File: src/rtl/sd_filter_pkg.sv
// Shared constants, types and coefficient table for the post-decimation FIR.
// The coefficients are a symmetric 52-tap low-pass in Q1.17 with unity DC gain.
package sd_filter_pkg;

  localparam int COEF_W    = 18;
  localparam int COEF_FRAC = 17;
  localparam int NUM_COEFS = 52;

  typedef logic signed [COEF_W-1:0] coef_t;

  typedef enum logic [1:0] {
    ST_CLEAR,
    ST_IDLE,
    ST_MAC,
    ST_ROUND
  } fir_state_t;

  // Mirror-symmetric about taps 25/26; the taps sum to exactly 2^17.
  localparam coef_t FIR_COEFS [0:NUM_COEFS-1] = '{
    -18'sd3,     18'sd12,    -18'sd15,    -18'sd10,     18'sd50,
    -18'sd40,   -18'sd40,     18'sd130,   -18'sd60,    -18'sd150,
     18'sd300,  -18'sd50,    -18'sd400,    18'sd600,    18'sd50,
    -18'sd900,   18'sd1100,   18'sd400,   -18'sd2000,   18'sd1800,
     18'sd1500, -18'sd4500,   18'sd3000,   18'sd8000,  -18'sd25410,
     18'sd82172, 18'sd82172, -18'sd25410,  18'sd8000,   18'sd3000,
    -18'sd4500,  18'sd1500,   18'sd1800,  -18'sd2000,   18'sd400,
     18'sd1100, -18'sd900,    18'sd50,     18'sd600,   -18'sd400,
    -18'sd50,    18'sd300,   -18'sd150,   -18'sd60,     18'sd130,
    -18'sd40,   -18'sd40,     18'sd50,    -18'sd10,    -18'sd15,
     18'sd12,   -18'sd3
  };

  function automatic int acc_width(input int wdth, input int coef_w, input int taps);
    return wdth + 1 + coef_w + $clog2(taps);
  endfunction

endpackage

File: src/rtl/sd_fir_coef_rom.sv
// Synchronous-read coefficient ROM with one cycle of read latency.
module sd_fir_coef_rom
  import sd_filter_pkg::*;
#(
  parameter int TAPS = 52,
  parameter int AW   = $clog2(TAPS)
) (
  input  logic          clk,
  input  logic [AW-1:0] addr,
  output coef_t         coef
);

  always_ff @(posedge clk) begin
    coef <= FIR_COEFS[addr];
  end

endmodule

File: src/rtl/sd_adc_fir_filter.sv
// Time-multiplexed FIR behind the sigma-delta decimator: one MAC per clock over a
// circular sample buffer, then round-half-up and saturate to an unsigned output.
module sd_adc_fir_filter #(
  parameter int WDTH      = 16,
  parameter int OUT_W     = 16,
  parameter int TAPS      = 52,
  parameter int COEF_W    = 18,
  parameter int COEF_FRAC = 17
) (
  input  logic             clk,
  input  logic             rst,
  input  logic [WDTH-1:0]  in_sample,
  input  logic             in_valid,
  output logic [OUT_W-1:0] out_sample,
  output logic             out_valid,
  output logic             busy,
  output logic             overrun
);
  import sd_filter_pkg::*;

  localparam int PTR_W = $clog2(TAPS);
  localparam int K_W   = $clog2(TAPS + 1);
  localparam int P_W   = WDTH + 1 + COEF_W;
  localparam int ACC_W = acc_width(WDTH, COEF_W, TAPS);

  localparam logic [PTR_W-1:0]        LAST_PTR   = PTR_W'(TAPS - 1);
  localparam logic [K_W-1:0]          TAPS_K     = K_W'(TAPS);
  localparam logic signed [ACC_W-1:0] ROUND_HALF = ACC_W'(1) << (COEF_FRAC - 1);
  localparam logic signed [ACC_W-1:0] OUT_MAX    = (ACC_W'(1) << OUT_W) - ACC_W'(1);

  fir_state_t state_q, state_d;

  logic [PTR_W-1:0]        wr_ptr_q;
  logic [PTR_W-1:0]        rd_ptr_q;
  logic [K_W-1:0]          k_q;
  logic signed [ACC_W-1:0] acc_q;
  logic                    mac_vld_q;
  logic [WDTH-1:0]         smp_q;
  logic signed [COEF_W-1:0] coef_q;

  logic [WDTH-1:0]         sbuf [TAPS];
  logic                    buf_we;
  logic [WDTH-1:0]         buf_wdata;
  logic                    issue;
  logic [PTR_W-1:0]        rom_addr;

  logic signed [P_W-1:0]   prod;
  logic signed [ACC_W-1:0] rounded;
  logic [OUT_W-1:0]        sat_val;

  function automatic logic [PTR_W-1:0] ptr_inc(input logic [PTR_W-1:0] p);
    return (p == LAST_PTR) ? '0 : p + 1'b1;
  endfunction

  function automatic logic [PTR_W-1:0] ptr_dec(input logic [PTR_W-1:0] p);
    return (p == '0) ? LAST_PTR : p - 1'b1;
  endfunction

  sd_fir_coef_rom #(
    .TAPS (TAPS),
    .AW   (PTR_W)
  ) u_coef_rom (
    .clk  (clk),
    .addr (rom_addr),
    .coef (coef_q)
  );

  always_ff @(posedge clk) begin
    if (rst) state_q <= ST_CLEAR;
    else     state_q <= state_d;
  end

  // CLEAR reuses the write pointer as its sweep address, so it wraps back to 0 on exit.
  always_comb begin
    state_d   = state_q;
    busy      = 1'b1;
    buf_we    = 1'b0;
    buf_wdata = '0;
    case (state_q)
      ST_CLEAR: begin
        buf_we = 1'b1;
        if (wr_ptr_q == LAST_PTR) state_d = ST_IDLE;
      end
      ST_IDLE: begin
        busy = 1'b0;
        if (in_valid) begin
          buf_we    = 1'b1;
          buf_wdata = in_sample;
          state_d   = ST_MAC;
        end
      end
      ST_MAC: begin
        if (k_q == TAPS_K) state_d = ST_ROUND;
      end
      ST_ROUND: begin
        state_d = ST_IDLE;
      end
      default: begin
        state_d = ST_CLEAR;
      end
    endcase
  end

  always_comb begin
    issue    = (state_q == ST_MAC) && (k_q != TAPS_K);
    rom_addr = issue ? PTR_W'(k_q) : '0;
    prod     = $signed({1'b0, smp_q}) * coef_q;
    rounded  = (acc_q + ROUND_HALF) >>> COEF_FRAC;
    if (rounded[ACC_W-1])      sat_val = '0;
    else if (rounded > OUT_MAX) sat_val = '1;
    else                        sat_val = rounded[OUT_W-1:0];
  end

  // The buffer read is registered alongside the ROM so sample and coefficient line up.
  always_ff @(posedge clk) begin
    if (buf_we && !rst) sbuf[wr_ptr_q] <= buf_wdata;
    smp_q <= sbuf[rd_ptr_q];
  end

  always_ff @(posedge clk) begin
    if (rst) begin
      wr_ptr_q   <= '0;
      rd_ptr_q   <= '0;
      k_q        <= '0;
      acc_q      <= '0;
      mac_vld_q  <= 1'b0;
      out_sample <= '0;
      out_valid  <= 1'b0;
      overrun    <= 1'b0;
    end else begin
      out_valid <= 1'b0;
      mac_vld_q <= issue;
      if (in_valid && busy) overrun <= 1'b1;
      if (mac_vld_q) acc_q <= acc_q + ACC_W'(prod);
      case (state_q)
        ST_CLEAR: begin
          wr_ptr_q <= ptr_inc(wr_ptr_q);
        end
        ST_IDLE: begin
          if (in_valid) begin
            wr_ptr_q <= ptr_inc(wr_ptr_q);
            rd_ptr_q <= wr_ptr_q;
            k_q      <= '0;
            acc_q    <= '0;
          end
        end
        ST_MAC: begin
          if (issue) begin
            rd_ptr_q <= ptr_dec(rd_ptr_q);
            k_q      <= k_q + 1'b1;
          end
        end
        ST_ROUND: begin
          out_sample <= sat_val;
          out_valid  <= 1'b1;
        end
        default: begin
        end
      endcase
    end
  end

endmodule
File: config.mk
export PLATFORM = ihp-sg13g2
export DESIGN_NAME = sd_adc_fir_filter
export DESIGN_NICKNAME = d
export VERILOG_FILES = /design/src/rtl/sd_filter_pkg.sv /design/src/rtl/sd_fir_coef_rom.sv /design/src/rtl/sd_adc_fir_filter.sv
export SDC_FILE = /design/constraint.sdc
export NUM_CORES = 2
export LEC_CHECK = 0
export ABC_CLOCK_PERIOD_IN_PS = 5320
export BUFFER_PORTS_ARGS = -buffer_cell sg13g2_buf_2
export CAP_MARGIN = 15
export CORE_UTILIZATION = 50
export CTS_CLUSTER_DIAMETER = 150
export CTS_CLUSTER_SIZE = 6
export DETAILED_ROUTE_END_ITERATION = 8
export PLACE_DENSITY = 0.69
export RECOVER_POWER = 50
export SYNTH_ARGS = -nofsm -noshare
export SYNTH_HDL_FRONTEND = slang
export SYNTH_SLANG_ARGS = --single-unit
File: constraint.sdc
create_clock -name clk -period 5.32 [get_ports clk]
set_input_delay 0.532 -clock clk [delete_from_list [all_inputs] [get_ports clk]]
set_output_delay 0.532 -clock clk [all_outputs]
set_load 0.005 [all_outputs]
[Word level (Yosys, flattened, before mapping)]
Memories as Yosys holds them, arrays and structs flattened. A register that Yosys moved wholly into a read port is not among the register bits.
Index checks and enable logic that the tools add are counted.
Storage, ports and cells
  bits in registers: 80
  bits in latches: 0
  bits in writable memories: 832
  bits in read-only memories: 1152
  input port bits: 19
  output and inout port bits: 19
  logic and storage cells: 68
  memories kept: 2
Memory list
  (name not given): words 64, width 18, rd ports 1, clocked after memory_dff 1, write ports 0, line sd_fir_coef_rom.sv:14  | coef <= FIR_COEFS[addr];
  sbuf: words 52, width 16, rd ports 1, clocked after memory_dff 1, write ports 1, line sd_adc_fir_filter.sv:41  | logic [WDTH-1:0] sbuf [TAPS];
Operators by class
  add/sub/neg operators: 5
  multiply operators: 1
  div/mod/pow operators: 0
  order comparisons: 1
  equality and inequality tests: 10
  shift-type cells: 0
  multiplexer cells: 28
  bitwise logic cells: 1
  reduce and logical (&&, ||, !) cells: 11
Operator list (count)
  2-to-1 mux 41 bit: 3
  2-to-1 mux 16 bit: 4
  2-to-1 mux 6 bit: 8
  adder 41 x 18 -> 41 bit, second input constant: 1
  adder 41 x 35 -> 41 bit: 1
  one-hot mux 6 bit (2 select lines): 3
  multiplier 17 x 18 -> 35 bit: 1
  greater-than comparator 24 x 17 -> 1 bit, second input constant: 1
  adder 6 x 1 -> 6 bit, second input constant: 2
  == test 6 bit, second input constant: 2
  != test 2 bit, second input constant: 4
  one-hot mux 2 bit (4 select lines): 1
  NOT 6 -> 7 bit: 1
  logical NOT 6 bit: 1
  2-to-1 mux 2 bit: 3
  != test 6 bit, second input constant: 1
  AND reduction 3 bit: 2
  subtractor 6 x 1 -> 6 bit, second input constant: 1
  2-to-1 mux 1 bit: 5
  == test 2 bit, second input constant: 2
  nonzero test 2 bit: 2
  logical AND 1 bit: 3
  == test 2 x 1 -> 1 bit, second input constant: 1
  logical NOT 2 bit: 1
  other kinds (3): 3

[Longest topological paths before layout]
  word-level depth: 5
  mapped depth: 40

[Hierarchy]
Synthesis repeated with hierarchy kept, for this count alone.
Second synthesis, totals
  cells, all modules: 7617
  area, all modules: 117778.0 sq um
Modules (own cells, without submodules)
  sd_adc_fir_filter: instances 1, cells an instance 7320, area each 114015.8 sq um, seq. area each 45461.6 sq um
  sd_fir_coef_rom: instances 1, cells an instance 297, area each 3762.2 sq um, seq. area each 832.8 sq um

[Worst setup path before layout]
Ideal clock, no wire load.
  kind: register to register
  start: reg smp_q[2] (read register of sbuf)
  end: reg acc_q[40]
  setup time: 0.122 ns
  arrival time: 4.156 ns
  required time: 5.198 ns
  slack: 1.041 ns
  cell stages (with the launch flop): 36
  path buffers: 5
  cells stage by stage: dfrbpq_1 -> buf_8 -> xor2_1 -> mux2_1 -> buf_4 -> o21ai_1 -> xor2_1 -> xnor2_1 -> xnor2_1 -> xnor2_1 -> xnor2_1 -> xnor2_1 -> o21ai_1 -> and3_1 -> buf_1 -> a221oi_1 -> nor4_2 -> a22oi_1 -> or2_1 -> buf_1 -> or3_1 -> a21o_1 -> nand3_1 -> buf_4 -> o21ai_1 -> nand2b_1 -> nor2b_1 -> nor4_1 -> nor2_2 -> o21ai_1 -> nand2_1 -> a21oi_1 -> xnor2_1 -> nand2_1 -> xor2_1 -> nor2_1
On the way
  word-level cells in the longest chain between the ends: 5
Ends and longest elaborated chain
  start, declared: line sd_adc_fir_filter.sv:38  | logic [WDTH-1:0] smp_q;
  multiplier 17 x 18 -> 35 bit *: line sd_adc_fir_filter.sv:107  | prod = $signed({1'b0, smp_q}) * coef_q;
  adder 41 x 35 -> 41 bit *: line sd_adc_fir_filter.sv:134  | if (mac_vld_q) acc_q <= acc_q + ACC_W'(prod);
  2-to-1 mux 41 bit *: line sd_adc_fir_filter.sv:134
  2-to-1 mux 41 bit: line sd_adc_fir_filter.sv:140  | if (in_valid) begin
  2-to-1 mux 41 bit *: line sd_adc_fir_filter.sv:135  | case (state_q)
  end signal, assigned: line sd_adc_fir_filter.sv:134
  end, declared: line sd_adc_fir_filter.sv:36  | logic signed [ACC_W-1:0] acc_q;
Mark *: on every way between the ends. The rest lies on a longest branch, timed or not.
A chain may end at the register's enable or synchronous reset.

[Worst setup path in the final report]
  start: reg smp_q[10] (read register of sbuf)
  end: reg acc_q[37]
The elaborated chain is that of the path after synthesis.

==> impl_summary.txt <==
----------------------------------------------------
[Status]
  Result of the run ... finished with violations
  Violations in the final reports ... max-fanout violations

[Floorplan]
  Initial cell density of the core ... between 50% and 60%
  Die H ... between 500 and 600 um
  Floorplan die width ... between 500 and 600 um
  Standard cell core area ... approximately 230000 um2
  Die area ... ~270000 um2
  Std cell rows ... around 130
  Taps Inserted ... 0
  Top-Level Pins ... 38

[Pwr]
  Power density relative to cell area ... roughly 140 nW/um2
  Worst-case vdd ir drop ... between 8 and 9 mV
  Leakage power figure ... around 6900 nW

[CTS]
  Number of buffers created by CTS ... 207
  Clock root buffer master ... buf_16
  Clock tree from TritonCTS ... built
  Clock latency at the later pin of the worst-skew pair ... about 0.46 ns
  H-tree level count ... 5
  Maximum clock insertion buffer count ... 4
  CTS clock-pin slew for the worst setup and hold paths ... roughly 0.020 ns
  Sinks on Clock Net ... 945
  Post-CTS Hold Buffers ... 0

[Timing]
  Sum of negative setup slack ... 0 ns
  Transition time at the pin with the least slew margin ... 1.06 ns
  Tcrit/Tclk final ... between 90 and 100%
  Number of hold violations in the final report ... 0
  Setup repair after global routing missed its margin ... yes
  Maximum clock frequency ... roughly 190 MHz
  Relative max-transition margin ... ~58%
  Max-fanout violation count ... 1
  Final setup violation count ... 0
  Pins Over Slew Limit ... 0
  Tmin final ... roughly 5.2 ns
  Post-Route Skew ... about 0.07 ns

[Routing]
  Total number of vias ... 55800
  Number of iterations in the first detailed-routing pass ... 5
  Wire length on Metal2 ... between 100000 and 150000 um
  DRC errors left ... 0
  Metal3 routed WL ... 107000 um
  Post-route ant nets ... 0
  Routed length per placed instance ... 28.1 um
  Via-per-instance ratio ... about 6.3
  WL Metal4 ... ~13000 um
  Final wirelength ... approximately 250000 um
  Number of design-rule violations left by the first detailed-router iteration ... around 3500

[Critical path]
  Crit. path cell count ... 36
  Crit path max-delay family ... compound AO/OA/AOI/OAI gates
  Cell repeated most along the worst path ... o21ai_1
  Worst r2r src ... smp_q[10]$_DFF_P_
  CP endpoint kind ... flop
  Critical path launch point type ... flop
  CP Buf/Inv Count ... 6
  Worst setup path category ... reg2reg
  Highest cell delay on the worst timing path ... around 0.25 ns
  Reg2reg path depth ... 36
  CP Data Arrival Time ... between 5 and 6 ns
  Required time of the critical path ... approximately 5.6 ns
  Slowest CP cell ... dfrbpq_1
  Maximum fanout count along the critical path ... 8
  Worst setup path startpoint ... smp_q[10]$_DFF_P_

[Yosys]
  Number of standard cells after synthesis ... ~7600
  Main area contributors after synthesis ... dfrbpq_1 (40%), o21ai_1 (9.5%), nand2_1 (8.5%), mux4_1 (7.1%), xnor2_1 (6.6%)
  Cell types with the highest counts after synthesis ... nand2_1 (1364), o21ai_1 (1212), dfrbpq_1 (945)
  Primary flip-flop cell chosen by synthesis mapping ... dfrbpq_1
  Unique masters post-synth ... 37
  Number of warnings printed during yosys synthesis ... 1
  Fraction of the yosys area taken by sequential cells ... around 40%
  Cell accounting for the most synthesized area ... dfrbpq_1
  Register bit count reported by yosys ... roughly 950
  Post-synth top area share ... 39.8%
  Post-synth design cell area ... approximately 120000 um2
  Top-count cell post-synth ... nand2_1
  Mean post-synth cell area ... about 15 um2

[Cells and area]
  Share of post-route cells with drive strength above 1 ... around 4.6%
  Post-route design area ... 132000 um2
  Synth-to-layout area growth ... 13.7%
  Post-layout nets ... 8820
  Share of the core filled with cells ... between 50% and 60%

[GRT]
  GRT Total Usage ... between 10% and 20%
  Via count of the first global-routing pass ... around 53000
  Global-route wire length before repair ... 372000 um
  Total overflow reported by the global router ... 0
  Initial antenna violation count ... 2
  Largest net degree at the start of global routing ... 17

[Flow run]
  Max capacitance violation total ... 0

[Min path]
  Hold Crit Depth ... 2
  Worst hold path startpoint ... overrun$_SDFFE_PP0P_
  Class of the tightest hold or removal check ... reg2reg

[Placed design]
  Post-detailed-placement half-perimeter wirelength ... about 190000 um
  Number of port buffers ... 37
  Instance area at placement ... 121000 um2
  GPL Wtd Cong ... 0.496

----------------------------------------------------
## final timing paths
check                           slack, ns                   end
worst min-delay path                 0.27  overrun$_SDFFE_PP0P_
worst max register to register       0.14  acc_q[37]$_SDFF_PP0_
worst max-delay path                 0.14  acc_q[37]$_SDFF_PP0_
worst min register to register       0.27  overrun$_SDFFE_PP0P_
## registers in the layout (all words and copies together), names as in the netlist, 2 cells and up
signal / count
sbuf: 832
smp_q: 16
wr_ptr_q: 6
u_coef_rom.coef: 17
out_sample: 16
rd_ptr_q: 6
acc_q: 41
k_q: 6
state_q: 2
## stage by stage
step                worst slack, ns  power, mW  hold WS, ns  instances
floorplan                      1.04       9.79        0.260       8521
global placement            0.00747       9.82        0.270       8452
detailed placement          -0.0365       9.82        0.274       8452
CTS                         0.00819       18.0        0.191       8668
global route                 -0.124       18.3       0.0865       8803
finish                        0.135       18.0        0.275       8804
## routing by layer
metal / vias to the layer above / share of wire, % / global-route usage, %
Metal5: - / 0.11 / 0.0190
Metal4: 29 / 5.2 / 0.577
Metal3: 1724 / 43 / 18.4
Metal2: 25800 / 51 / 27.9
Metal1: 28200 / - / -
## final cells by class
type                    instances  area, um2
diodes                          1       5.44
clock buffers                 209       9480
clock inverters                 2       12.7
fillers                     12400      99000
inverters                     109        595
multi-input cells            5620      61500
flip-flops and latches        945      46300
tie cells                     945       6860
repair buffers                973       7620
## worst register-to-register path: cells and delay by family, from the launching register on
family / cells / stage delay (ns)
compound gates: 16 / 2.02
xor+xnor: 7 / 1.21
buf+inv: 6 / 0.83
simple gates: 7 / 0.81
flops: 1 / 0.25
## report_power, final
| part | internal (mW) | switching, mW | total [mW] |
|---|---|---|---|
| clock network | 5.71 | 2.50 | 8.21 |
| registers | 9.62 | 0.00330 | 9.63 |
| logic | 0.0136 | 0.123 | 0.138 |
## cell families after synthesis
kind of cell              Yosys count  share of synthesized area, %
and+or+nand+nor                  2600                          18.1
buffers and inverters            1011                          7.59
other                               1                       0.00624
AOI/OAI and AO/OA                1910                          15.7
muxes                             397                          9.91
xor gates and xnor gates          713                          8.90
DFF                               945                          39.8
## layout by cell type, fill, tap and decap left out, drive strengths merged, types with 7 or more instances in the layout
cell type | Yosys | final
mux2 | 180 | 180
or4 | 7 | 7
a21o | 93 | 93
nor3 | 91 | 91
a21oi | 394 | 394
mux4 | 217 | 217
buf | 902 | 1182
xor2 | 180 | 180
nor4 | 41 | 41
or3 | 31 | 31
nand4 | 75 | 75
nand3b | 14 | 14
o21ai | 1212 | 1212
nand2 | 1368 | 1368
a221oi | 62 | 62
a22oi | 149 | 149
tiehi | 1 | 945
inv | 109 | 111
nor2 | 419 | 419
and3 | 26 | 26
dfrbpq | 945 | 945
nand3 | 124 | 124
nand2b | 100 | 100
and2 | 128 | 128
or2 | 85 | 85
xnor2 | 533 | 533
nor2b | 72 | 72
and4 | 19 | 19
## timing repair
action,4_1_cts,5_1_grt
setup buffers,5,135
cloned,0,0
setup endpoints to repair,1,7
pin swaps,3,112
gates resized for setup,0,70
(Power assumes the default switching activity.)
